File: src/rtl/nn_pkg.sv
// rtl/nn_pkg.sv - shared widths and forward-stage state encoding for the output neuron
package nn_pkg;

    localparam int HID_W = 10;
    localparam int WGT_W = 8;
    localparam int ACC_W = 23;

    typedef enum logic [1:0] {
        IDLE = 2'd0,
        LOAD = 2'd1,
        MAC  = 2'd2,
        DONE = 2'd3
    } fwd_state_t;

endpackage

File: src/rtl/sat_mac.sv
// rtl/sat_mac.sv - combinational unsigned acc + a*b with saturation at ACC_W bits
module sat_mac #(
    parameter int A_W   = nn_pkg::HID_W,
    parameter int B_W   = nn_pkg::WGT_W,
    parameter int ACC_W = nn_pkg::ACC_W
) (
    input  logic [ACC_W-1:0] acc_i,
    input  logic [A_W-1:0]   a_i,
    input  logic [B_W-1:0]   b_i,
    output logic [ACC_W-1:0] sum_o,
    output logic             ovf_o
);

    localparam int PROD_W = A_W + B_W;
    // Sum is one bit wider than the wider operand so any carry past ACC_W is visible.
    localparam int SUM_W  = ((PROD_W > ACC_W) ? PROD_W : ACC_W) + 1;

    logic [PROD_W-1:0] prod;
    logic [SUM_W-1:0]  sum;

    // Multiply, widen, add, then clamp to all-ones if anything spilled above ACC_W.
    always_comb begin
        prod  = a_i * b_i;
        sum   = SUM_W'(acc_i) + SUM_W'(prod);
        ovf_o = |sum[SUM_W-1:ACC_W];
        sum_o = ovf_o ? {ACC_W{1'b1}} : sum[ACC_W-1:0];
    end

endmodule

File: src/rtl/output_forward.sv
// rtl/output_forward.sv - serial snapshot-and-MAC forward pass for the output neuron
module output_forward #(
    parameter int  N_HIDDEN = 4,
    parameter int  HID_W    = nn_pkg::HID_W,
    parameter int  WGT_W    = nn_pkg::WGT_W,
    parameter int  ACC_W    = nn_pkg::ACC_W,
    localparam int SEL_W    = $clog2(N_HIDDEN)
) (
    input  logic                      clk_i,
    input  logic                      rst_i,
    input  logic                      start_i,
    input  logic                      clear_i,
    input  logic [N_HIDDEN*HID_W-1:0] hidden_i,
    input  logic [N_HIDDEN*WGT_W-1:0] weights_i,
    input  logic [SEL_W-1:0]          hsel_i,
    output logic                      busy_o,
    output logic                      done_o,
    output logic [ACC_W-1:0]          final_o,
    output logic [HID_W-1:0]          hidden_val_o,
    output logic                      ovf_o
);

    import nn_pkg::*;

    localparam logic [SEL_W-1:0] IDX_LAST = SEL_W'(N_HIDDEN - 1);

    fwd_state_t       state_q, state_d;
    logic [SEL_W-1:0] idx_q;
    logic [HID_W-1:0] hid_q [N_HIDDEN];
    logic [WGT_W-1:0] wgt_q [N_HIDDEN];
    logic [ACC_W-1:0] acc_q;
    logic [ACC_W-1:0] final_q;
    logic             ovf_q;
    logic [ACC_W-1:0] mac_sum;
    logic             mac_ovf;
    logic             idx_last;

    assign idx_last = (idx_q == IDX_LAST);

    sat_mac #(
        .A_W   (HID_W),
        .B_W   (WGT_W),
        .ACC_W (ACC_W)
    ) u_sat_mac (
        .acc_i (acc_q),
        .a_i   (hid_q[idx_q]),
        .b_i   (wgt_q[idx_q]),
        .sum_o (mac_sum),
        .ovf_o (mac_ovf)
    );

    // State register.
    always_ff @(posedge clk_i or posedge rst_i) begin
        if (rst_i) begin
            state_q <= IDLE;
        end else begin
            state_q <= state_d;
        end
    end

    // Next-state logic; clear wins over everything, start is only looked at in IDLE.
    always_comb begin
        state_d = state_q;
        if (clear_i) begin
            state_d = IDLE;
        end else begin
            case (state_q)
                IDLE:    if (start_i) state_d = LOAD;
                LOAD:    state_d = MAC;
                MAC:     if (idx_last) state_d = DONE;
                DONE:    state_d = IDLE;
                default: state_d = IDLE;
            endcase
        end
    end

    // Snapshot, accumulator, index and result; clear keeps the snapshot intact.
    always_ff @(posedge clk_i or posedge rst_i) begin
        if (rst_i) begin
            for (int k = 0; k < N_HIDDEN; k++) begin
                hid_q[k] <= '0;
                wgt_q[k] <= '0;
            end
            acc_q   <= '0;
            idx_q   <= '0;
            ovf_q   <= 1'b0;
            final_q <= '0;
        end else if (clear_i) begin
            acc_q   <= '0;
            idx_q   <= '0;
            ovf_q   <= 1'b0;
            final_q <= '0;
        end else begin
            case (state_q)
                LOAD: begin
                    for (int k = 0; k < N_HIDDEN; k++) begin
                        hid_q[k] <= hidden_i[k*HID_W +: HID_W];
                        wgt_q[k] <= weights_i[k*WGT_W +: WGT_W];
                    end
                    acc_q <= '0;
                    idx_q <= '0;
                    ovf_q <= 1'b0;
                end
                MAC: begin
                    acc_q <= mac_sum;
                    ovf_q <= ovf_q | mac_ovf;
                    idx_q <= idx_q + SEL_W'(1);
                    // Result is published only on the final term so backprop never sees partials.
                    if (idx_last) begin
                        final_q <= mac_sum;
                    end
                end
                default: ;
            endcase
        end
    end

    // Status outputs and snapshot read port; out-of-range selects read as zero.
    always_comb begin
        busy_o       = (state_q == LOAD) || (state_q == MAC);
        done_o       = (state_q == DONE) && !clear_i;
        final_o      = final_q;
        ovf_o        = ovf_q;
        hidden_val_o = '0;
        if (32'(hsel_i) < N_HIDDEN) begin
            hidden_val_o = hid_q[hsel_i];
        end
    end

endmodule

File: config.mk
export PLATFORM = ihp-sg13g2
export DESIGN_NAME = output_forward
export DESIGN_NICKNAME = d
export VERILOG_FILES = /design/src/rtl/nn_pkg.sv /design/src/rtl/sat_mac.sv /design/src/rtl/output_forward.sv
export SDC_FILE = /design/constraint.sdc
export NUM_CORES = 1
export LEC_CHECK = 0
export BUFFER_PORTS_ARGS = -buffer_cell sg13g2_buf_4
export CAP_MARGIN = 30
export CORE_ASPECT_RATIO = 1.75
export CORE_MARGIN = 18
export CORE_UTILIZATION = 47
export CTS_CLUSTER_DIAMETER = 30
export DETAILED_ROUTE_END_ITERATION = 12
export PLACE_DENSITY = 0.68
export SKIP_CTS_REPAIR_TIMING = 1
export SLEW_MARGIN = 20
export SYNTH_ARGS = -nofsm -noshare
export SYNTH_HDL_FRONTEND = slang
export SYNTH_SLANG_ARGS = --single-unit
File: constraint.sdc
create_clock -name clk_i -period 3.52 [get_ports clk_i]
set_input_delay 0.528 -clock clk_i [delete_from_list [all_inputs] [get_ports clk_i]]
set_output_delay 0.528 -clock clk_i [all_outputs]
set_load 0.02 [all_outputs]
==> results.txt, run 1 <==
----------------------------------------------------
[Status]
  Result of the run ... finished, final reports clean

[Route]
  Total wire length ... 40500 um
  Metal3 wire length ... 15300 um
  Detailed-route wire length per cell ... 26.2 um
  Top routing layer in use ... Metal5
  Remaining DRCs ... 0
  Routed via count ... 9798
  Remaining number of nets flagged by the antenna check after routing ... 0
  Metal2 Wirelength ... 23200 um
  Via density ... 6.33
  First-pass DRT Iterations ... 5
  Metal4 routed WL ... 2000 um
  Iteration-0 DRC count of the detailed router ... 573

[Setup path]
  R2r setup slk ... 10 ps
  Worst-path cell with the longest stage delay ... mux4_1
  Worst EP required ... 3660 ps
  Data arrival time of the critical path ... 3650 ps
  Cell repeated most along the worst path ... o21ai_1
  Buffers and inverters on the worst path ... 7
  Cell-by-cell trace of the critical path ... buf_8, buf_8, mux4_1, buf_2, buf_1, nand2_1, xor2_1, xnor2_1, o21ai_1, buf_2, a21oi_1, o21ai_1, a21oi_1, o21ai_1, nand2_2, xor2_1, nor3_1, a221oi_1, buf_2, buf_1, nand2_2, o21ai_1, xnor2_1, o21ai_1
  WS Path Type ... flop to flop
  Launching element type of the critical path ... flop
  Maximum single-stage delay on the critical path ... 240 ps
  Crit-path max FO ... 8
  Crit. End Element ... flop
  Kind of cell adding the most delay to the critical path ... compound AO/OA/AOI/OAI gates

[Synthesis]
  Netlist Area Pre-Place ... 18600 um2
  Fraction of post-synthesis cell area in the top cell type by area ... 32.4%
  Cell count after synthesis ... 1208
  Average footprint of a synthesized cell ... 15.4 um2
  Most frequent cell after synthesis ... nand2_1
  Main area contributors after synthesis ... dfrbpq_1 32%, xnor2_1 9.4%, mux2_1 7.4%
  Syn. warnings ... 1
  Library cell with the largest summed area after synthesis ... dfrbpq_1
  Net count after synthesis ... 1286
  Fraction of the yosys area taken by sequential cells ... 32.4%
  Most instantiated cells after synthesis ... 152 x nand2_1, 130 x o21ai_1, 123 x dfrbpq_1
  Most frequently used flop master after synthesis ... dfrbpq_1
  Count of unique library cells instantiated by Yosys ... 38
  FF+latch count, synth ... 123

[Finish]
  Number of fill cells in the layout ... 2097
  Post-route standard cell area excluding fillers ... 22900 um2
  Antenna cells ... 0
  Sequential cell area ... 6030 um2
  Number of nets in the layout ... 1622
  Footprint of the multi-input gates ... 11300 um2
  Relative area change from synthesis to final layout ... 23.0%
  Share of cells above drive strength 1 ... 18.0%

[Timing]
  Top achievable clock speed ... 0.285 GHz
  Final number of max-transition violations ... 0
  Fin Clk Skew ... 8.40 ps
  Number of max-fanout violations in the final report ... 0
  Setup violation total in the final timing report ... 0
  Final worst path period need ... 3510 ps
  Share of the clock period used by the worst path ... 99.7%
  Final hold viol count ... 0
  Worst-margin pin slew ... 734 ps
  Worst relative slew slack ... 70.7%
  RSZ-0062 raised after global routing ... true

[Place]
  Total placed instance area ... 20400 um2
  Final GP Congestion ... 0.552
  Number of I/O port buffers ... 113
  Detailed placer's ending HPWL ... 31500 um

[Floorplan]
  Tap cell count ... 0
  Die height ... 299 um
  I/O pins ... 114
  Cell row count ... 69
  Initial Utilization ... 47.6%
  Placeable core area ... 39100 um2
  Chip Width ... 186 um
  Die Footprint ... 55700 um2

[Global routing]
  Number of global-route vias before repair ... 9076
  Number of antenna violations at the first check in global routing ... 0
  Global Route Usage Sum ... 9.30%
  Wire length of the first global-routing pass ... 60600 um
  Pin count of the biggest net entering global routing ... 9
  Final global-route overflow total ... 0

[Job]
  Number of max-capacitance violations reported ... 0

[Clock network]
  Number of clock buffers inserted by TritonCTS ... 41
  CTS Buffer Depth ... 3
  CTS tree ... built
  Worst-skew pair later-pin latency ... 290 ps
  CTS H-tree depth ... 5
  Clock sink total ... 123
  Cell at the root of the clock tree ... buf_8
  CTS clk-pin slew, worst paths ... 20 ps

[Worst hold path]
  Hold/Removal Path Class ... flop to flop

----------------------------------------------------
tightest hold or removal path, cell delays in order, from the launching register on:
cell and delay [ps]:
dfrbpq_1 180, nand2_1 40, o21ai_1 40
cell usage in the layout, fill, tap and decap left out, types with 32 or more instances in the layout:
master    count
nand2_1     145
buf_2        46
buf_8        52
mux2_1       75
dfrbpq_1    122
inv_1        46
a22oi_1      32
nor2_1       64
xor2_1       39
buf_4       118
o21ai_1     130
xnor2_1     120
a21oi_1      52
and2_1       35
buf_1       202
flip-flops by register name (all words and copies together), names as in the netlist:
register / count
final_o: 23
acc_q: 23
state_q: 2
hid_q: 40
idx_q: 2
wgt_q: 32
ovf_o: 1
path summary, 6_finish.rpt:
path	startpoint	endpoint	cells past startpoint
max	idx_q[0]	final_o[18]	24
min	final_o[22]	final_o[22]	2
max reg2reg	idx_q[0]	final_o[18]	24
min reg2reg	final_o[22]	final_o[22]	2
max in group asynchronous	rst_i	wgt_q[12]	6
min in group asynchronous	rst_i	idx_q[0]	2
layer usage:
layer | global-route usage, % | up-vias
Metal2 | 25.5 | 4474
Metal1 | - | 5025
Metal4 | 0.258 | 2
Metal3 | 12.7 | 297
Metal5 | 0 | -
cell type report:
| class | count | area share, % |
|---|---|---|
| multi-input combinational | 949 | 49.3 |
| clock buffer | 41 | 4.99 |
| sequential | 123 | 26.4 |
| clock inverter | 5 | 0.119 |
| inverter | 41 | 0.976 |
| timing repair buffer | 388 | 18.3 |
logic make-up (layout without fill, tap and decap cells):
| group | after synthesis | count (layout) | share of synthesized area [%] |
|---|---|---|---|
| xor gates and xnor gates | 159 | 159 | 12.4 |
| AOI/OAI and AO/OA | 286 | 286 | 15.9 |
| muxes | 104 | 104 | 13.2 |
| and+or+nand+nor | 400 | 400 | 18.4 |
| buffers and inverters | 136 | 475 | 7.69 |
| DFF | 123 | 123 | 32.4 |
stage by stage:
| stage | std cells | hold WS, ps | utilization, % | setup TNS (ps) | setup slack [ps] |
|---|---|---|---|---|---|
| after floorplan | 1208 | 292 | - | 0 | 430 |
| after global placement | 1396 | 276 | 52.2 | 0 | 25.1 |
| after detailed placement | 1396 | 278 | 52.2 | -427 | -53.4 |
| after CTS | 1442 | 286 | 55.2 | -966 | -62.5 |
| after global routing | 1547 | 309 | 58.5 | -5280 | -181 |
| final | 1547 | 287 | 58.5 | 0 | 11.7 |
Power of run 1 is not shown: default switching activity piles up to over one toggle a cycle in this logic, so the estimate is an artifact.
==> run 2, diff against run 1 <==
Settings changed: CORE_UTILIZATION 47 to 55, MAX_ROUTING_LAYER set to Metal4, PLACE_DENSITY 0.68 to 0.78.
==> results.txt, run 2 (synthesized netlist as in run 1, its figures left out) <==
----------------------------------------------------
[Floorplan]
  Chip Width ... 175 um (-6.1%)
  Die Footprint ... 48900 um2 (-12%)
  Die height ... 279 um (-6.6%)
  I/O pins ... 114 (unchanged)
  Tap cell count ... 0 (unchanged)
  Placeable core area ... 33600 um2 (-14%)
  Initial Utilization ... 55.4% (+7.8 points)
  Cell row count ... 64 (-7.2%)

[Setup path]
  Worst EP required ... 3770 ps (+110 ps)
  Launching element type of the critical path ... flop
  Data arrival time of the critical path ... 3740 ps (+90 ps)
  Crit-path max FO ... 7 (-1)
  WS Path Type ... flop to flop
  Crit. End Element ... flop
  Crit path launch ... idx_q[1]
  Reg-to-Reg Start ... idx_q[1]

[Route]
  Remaining DRCs ... 0 (unchanged)
  Routed via count ... 10500 (+7.3%)
  Iteration-0 DRC count of the detailed router ... 978 (+71%)
  Remaining number of nets flagged by the antenna check after routing ... 0 (unchanged)
  Total wire length ... 44800 um (+11%)
  Via density ... 6.79 (+7.2%)
  First-pass DRT Iterations ... 5 (unchanged)
  Detailed-route wire length per cell ... 29.0 um (+11%)

[Finish]
  Number of fill cells in the layout ... 1468 (-30%)
  Post-route standard cell area excluding fillers ... 23200 um2 (+1.3%)
  Relative area change from synthesis to final layout ... 24.6%
  Share of cells above drive strength 1 ... 19.1% (+1.1 points)
  Most common cell after layout, fill and taps aside ... buf_1
  Largest reg by FF count ... hid_q
  Number of nets in the layout ... 1623 (+0.062%)
  Flip-flop count of the largest register after layout ... 40 (unchanged)
  Antenna cells ... 0 (unchanged)
  Final std cells w/o fill ... 1548 (+0.065%)
  Leading cell types in the layout, fill and taps excluded ... 200 x buf_1, 140 x nand2_1, 130 x o21ai_1, 121 x dfrbpq_1, 121 x buf_4
  Registers with the highest flip-flop counts ... hid_q x40, wgt_q x32

[Timing]
  RSZ-0062 raised after global routing ... true
  Final worst path period need ... 3490 ps (-19.8 ps)
  Top achievable clock speed ... 0.287 GHz (+0.57%)
  Final hold viol count ... 0 (unchanged)
  Share of the clock period used by the worst path ... 99.1% (-0.56 points)
  Fin Clk Skew ... 11.1 ps (+2.72 ps)
  Final number of max-transition violations ... 0 (unchanged)
  Worst relative slew slack ... 70.3% (-0.43 points)
  Worst-margin pin slew ... 744 ps (+10.8 ps)
  Number of max-fanout violations in the final report ... 1 (+1)
  Setup violation total in the final timing report ... 0 (unchanged)

[Clock network]
  CTS tree ... built
  Number of clock buffers inserted by TritonCTS ... 49 (+20%)
  CTS H-tree depth ... 5 (unchanged)
  Clock sink total ... 123 (unchanged)
  CTS clk-pin slew, worst paths ... 30 ps (about the same)
  Cell at the root of the clock tree ... buf_8
  CTS Buffer Depth ... 3 (unchanged)
  Worst-skew pair later-pin latency ... 370 ps (+80 ps)

[Worst hold path]
  Hold/Removal Path Class ... flop to flop
  Source of the worst hold timing path ... final_o[22]

[Status]
  Violated checks ... fanout limit
  Result of the run ... finished, violations left

[Global routing]
  Number of antenna violations at the first check in global routing ... 0 (unchanged)
  Routing usage on Metal2 ... 33.8% (+8.3 points)
  Final global-route overflow total ... 0 (unchanged)
  Wire length of the first global-routing pass ... 64500 um (+6.4%)
  Global Route Usage Sum ... 16.0% (+6.7 points)
  Most used routing layer ... Metal2
  Pin count of the biggest net entering global routing ... 17 (+8)
  Number of global-route vias before repair ... 9259 (+2.0%)
  Metal4 capacity usage during global routing ... 0.410% (+0.15 points)
  Fraction of Metal3 tracks used by global routing ... 14.2% (+1.6 points)

[Place]
  Post-placement cell count ... 1366 (-2.1%)
  Total placed instance area ... 20200 um2 (-1.2%)
  Number of I/O port buffers ... 113 (unchanged)
  Final GP Congestion ... 0.680 (+23%)
  Detailed placer's ending HPWL ... 31900 um (+1.2%)

[Job]
  Number of max-capacitance violations reported ... 0 (unchanged)

----------------------------------------------------
[run 2: cell types whose count changed in the layout (fill, tap and decap cells not counted), sizes merged]
cell / before / now
buf: 429 / 430
[run 2: layout make-up]
cell class / instances / area, um2 / share of cell area (%)
flip-flops and latches: 123 / 6030 / 26.0
clock inverters: 5 / 27.2 / 0.118
multi-input cells: 949 / 11300 / 48.8
repair buffers: 381 / 4070 / 17.6
inverters: 41 / 225 / 0.972
clock buffers: 49 / 1500 / 6.50
[run 2: metal layers]
| layer | routed length, um | vias up |
|---|---|---|
| Metal5 | 0 | - |
| Metal4 | 4380 | 0 |
| Metal3 | 16100 | 626 |
| Metal2 | 24400 | 4874 |
| Metal1 | - | 5015 |
[run 2: final timing paths]
path / endpoint / slack (ps) / cells past startpoint
max: acc_q[19] / 30 / 23
min: final_o[22] / 290 / 2
max reg2reg: acc_q[19] / 30 / 23
min reg2reg: final_o[22] / 290 / 2
max in group asynchronous: wgt_q[17] / 2040 / 6
min in group asynchronous: hid_q[27] / 530 / 2
[run 2: critical path, cell delays in order (launching register included)]
cell and delay [ps]:
dfrbpq_2 270, buf_8 140, mux4_1 250, buf_8 100
buf_1 120, nand2_1 60, xor2_1 150, xor2_1 180
o21ai_1 180, and3_2 220, buf_1 90, nand2_1 60
a21oi_1 120, o21ai_1 150, nand2_2 70, xor2_1 220
nor4_2 90, a221oi_1 200, buf_2 160, buf_1 90
a21oi_1 80, and3_2 130, or4_1 200, nand3_1 50
[run 2: per-stage QoR]
step           setup slack [ps]  util, %  hold WS, ps  setup TNS, ps
6_report                   31.5     69.0          292              0
5_1_grt                    -177     69.0          292          -5060
4_1_cts                    -210     64.7          288          -6920
3_5_place_dp               -167     60.1          278          -5440
3_3_place_gp              -94.0     60.1          277          -2570
2_1_floorplan               430        -          292              0
Power of run 2 is left out for the same reason.
==> run 3, diff against run 2 <==
Clock period 3.52 ns to 3.47 ns, I/O delays scaled along.
==> results.txt, run 3 (synthesized netlist as in run 1, its figures left out) <==
----------------------------------------------------
[Status]
  Result of the run ... finished, violations left
  Violated checks ... fanout limit

[Finish]
  Share of cells above drive strength 1 ... 19.2% (+0.16 points)
  End-of-flow core utilization ... 68.7% (-0.30 points)
  Most common cell after layout, fill and taps aside ... buf_1
  Flip-flop count of the largest register after layout ... 40 (unchanged)
  Antenna cells ... 0 (unchanged)
  Number of nets in the layout ... 1610 (-0.80%)
  Largest reg by FF count ... hid_q
  Leading cell types in the layout, fill and taps excluded ... 188 x buf_1, 139 x nand2_1, 130 x o21ai_1, 124 x buf_4, 121 x dfrbpq_1
  Relative area change from synthesis to final layout ... 24.0%
  Post-route standard cell area excluding fillers ... 23100 um2 (-0.44%)
  Final std cells w/o fill ... 1535 (-0.84%)
  Registers with the highest flip-flop counts ... hid_q x40, wgt_q x32
  Number of fill cells in the layout ... 1472 (+0.27%)

[Place]
  Post-placement cell count ... 1375 (+0.66%)
  Total placed instance area ... 20300 um2 (+0.87%)
  Final GP Congestion ... 0.683 (+0.40%)
  Number of I/O port buffers ... 113 (unchanged)
  Detailed placer's ending HPWL ... 31500 um (-1.2%)

[Clock network]
  Clock sink total ... 123 (unchanged)
  CTS tree ... built
  CTS H-tree depth ... 5 (unchanged)
  CTS clk-pin slew, worst paths ... 30 ps (about the same)
  CTS Buffer Depth ... 3 (unchanged)
  Worst-skew pair later-pin latency ... 370 ps (about the same)
  Number of clock buffers inserted by TritonCTS ... 49 (unchanged)
  Cell at the root of the clock tree ... buf_8

[Timing]
  Final worst path period need ... 3460 ps (-29.9 ps)
  Worst relative slew slack ... 84.8% (+14 points)
  Top achievable clock speed ... 0.289 GHz (+0.86%)
  Final number of max-transition violations ... 0 (unchanged)
  Accumulated negative setup slack ... 0 ps (unchanged)
  Worst-margin pin slew ... 381 ps (-363 ps)
  Share of the clock period used by the worst path ... 99.7% (+0.57 points)
  Setup violation total in the final timing report ... 0 (unchanged)
  RSZ-0062 raised after global routing ... true
  Number of max-fanout violations in the final report ... 1 (unchanged)
  Fin Clk Skew ... 10.7 ps (-0.465 ps)
  Final hold viol count ... 0 (unchanged)

[Global routing]
  Number of global-route vias before repair ... 9265 (+0.065%)
  Wire length of the first global-routing pass ... 63700 um (-1.1%)
  Final global-route overflow total ... 0 (unchanged)
  Pin count of the biggest net entering global routing ... 17 (unchanged)
  Global Route Usage Sum ... 15.7% (-0.25 points)
  Number of antenna violations at the first check in global routing ... 0 (unchanged)

[Setup path]
  Cell-by-cell trace of the critical path ... buf_4, mux4_1, buf_2, nand2_1, xor2_1, xnor2_1, xnor2_1, and2_2, o21ai_1, o21ai_1, xnor2_1, xor2_1, o21ai_1, nor4_2, a221oi_1, buf_4, a21oi_2, buf_4, nand4_1, o21ai_1, o21ai_1
  Crit-path max FO ... 7 (unchanged)
  Buffers and inverters on the worst path ... 4 (-2)
  Maximum single-stage delay on the critical path ... 350 ps (+80 ps)
  Crit. End Element ... flop
  Cell repeated most along the worst path ... o21ai_1
  Kind of cell adding the most delay to the critical path ... XOR/XNOR gates
  Data arrival time of the critical path ... 3700 ps (-40 ps)
  Worst-path cell with the longest stage delay ... mux4_1
  Worst EP required ... 3710 ps (-60 ps)
  Launching element type of the critical path ... flop
  WS Path Type ... flop to flop

[Route]
  Remaining DRCs ... 0 (unchanged)
  Iteration-0 DRC count of the detailed router ... 913 (-6.6%)
  Detailed-route wire length per cell ... 29.8 um (+2.8%)
  First-pass DRT Iterations ... 5 (unchanged)
  Total wire length ... 45700 um (+1.9%)
  Via density ... 6.84 (+0.72%)
  Remaining number of nets flagged by the antenna check after routing ... 0 (unchanged)
  Routed via count ... 10500 (-0.12%)

[Floorplan]
  Initial Utilization ... 55.4% (unchanged)
  Die Footprint ... 48900 um2 (unchanged)
  Placeable core area ... 33600 um2 (unchanged)
  I/O pins ... 114 (unchanged)
  Die height ... 279 um (unchanged)
  Cell row count ... 64 (unchanged)
  Chip Width ... 175 um (unchanged)
  Tap cell count ... 0 (unchanged)

[Job]
  Number of max-capacitance violations reported ... 0 (unchanged)

[Worst hold path]
  Hold/Removal Path Class ... flop to flop

----------------------------------------------------
[run 3: stage by stage]
step / worst slack, ps / hold slack, ps
floorplan: 380 / 292
global placement: -68.8 / 277
detailed placement: -140 / 283
CTS: -207 / 289
global route: -195 / 297
finish: 11.4 / 290
[run 3: area by class of cell]
cell class | count | area, um2 | area share [%]
clock buffers | 49 | 1500 | 6.52
inverters | 41 | 223 | 0.968
flip-flops and latches | 123 | 6030 | 26.2
repair buffers | 368 | 3980 | 17.3
clock inverters | 5 | 27.2 | 0.118
multi-input cells | 949 | 11300 | 49.0
[run 3: path summary, 6_finish.rpt]
| check | depth (start not counted) | endpoint | start | slack (ps) |
|---|---|---|---|---|
| setup / recovery | 21 | final_o[21] | idx_q[1] | 10 |
| hold / removal | 2 | final_o[1] | final_o[1] | 290 |
| setup reg to reg | 21 | final_o[21] | idx_q[1] | 10 |
| hold reg to reg | 2 | final_o[1] | final_o[1] | 290 |
| max in group asynchronous | 6 | wgt_q[4] | rst_i | 2030 |
| min in group asynchronous | 3 | hid_q[28] | rst_i | 640 |
[run 3: tightest hold or removal path: cells and delay by family (launching register included)]
kind               cells  cell delay [ps]
AOI/OAI and AO/OA      1               40
DFF                    1              180
and+or+nand+nor        1               40
[run 3: routing by layer]
layer   up-vias  global-route usage [%]  routed length, um
Metal1     4998                       -                  -
Metal2     4897                    32.5              25000
Metal3      607                    14.1              16100
Metal4        0                    1.04               4650
Metal5        -                       -                  0
Power of run 3 is left out for the same reason.
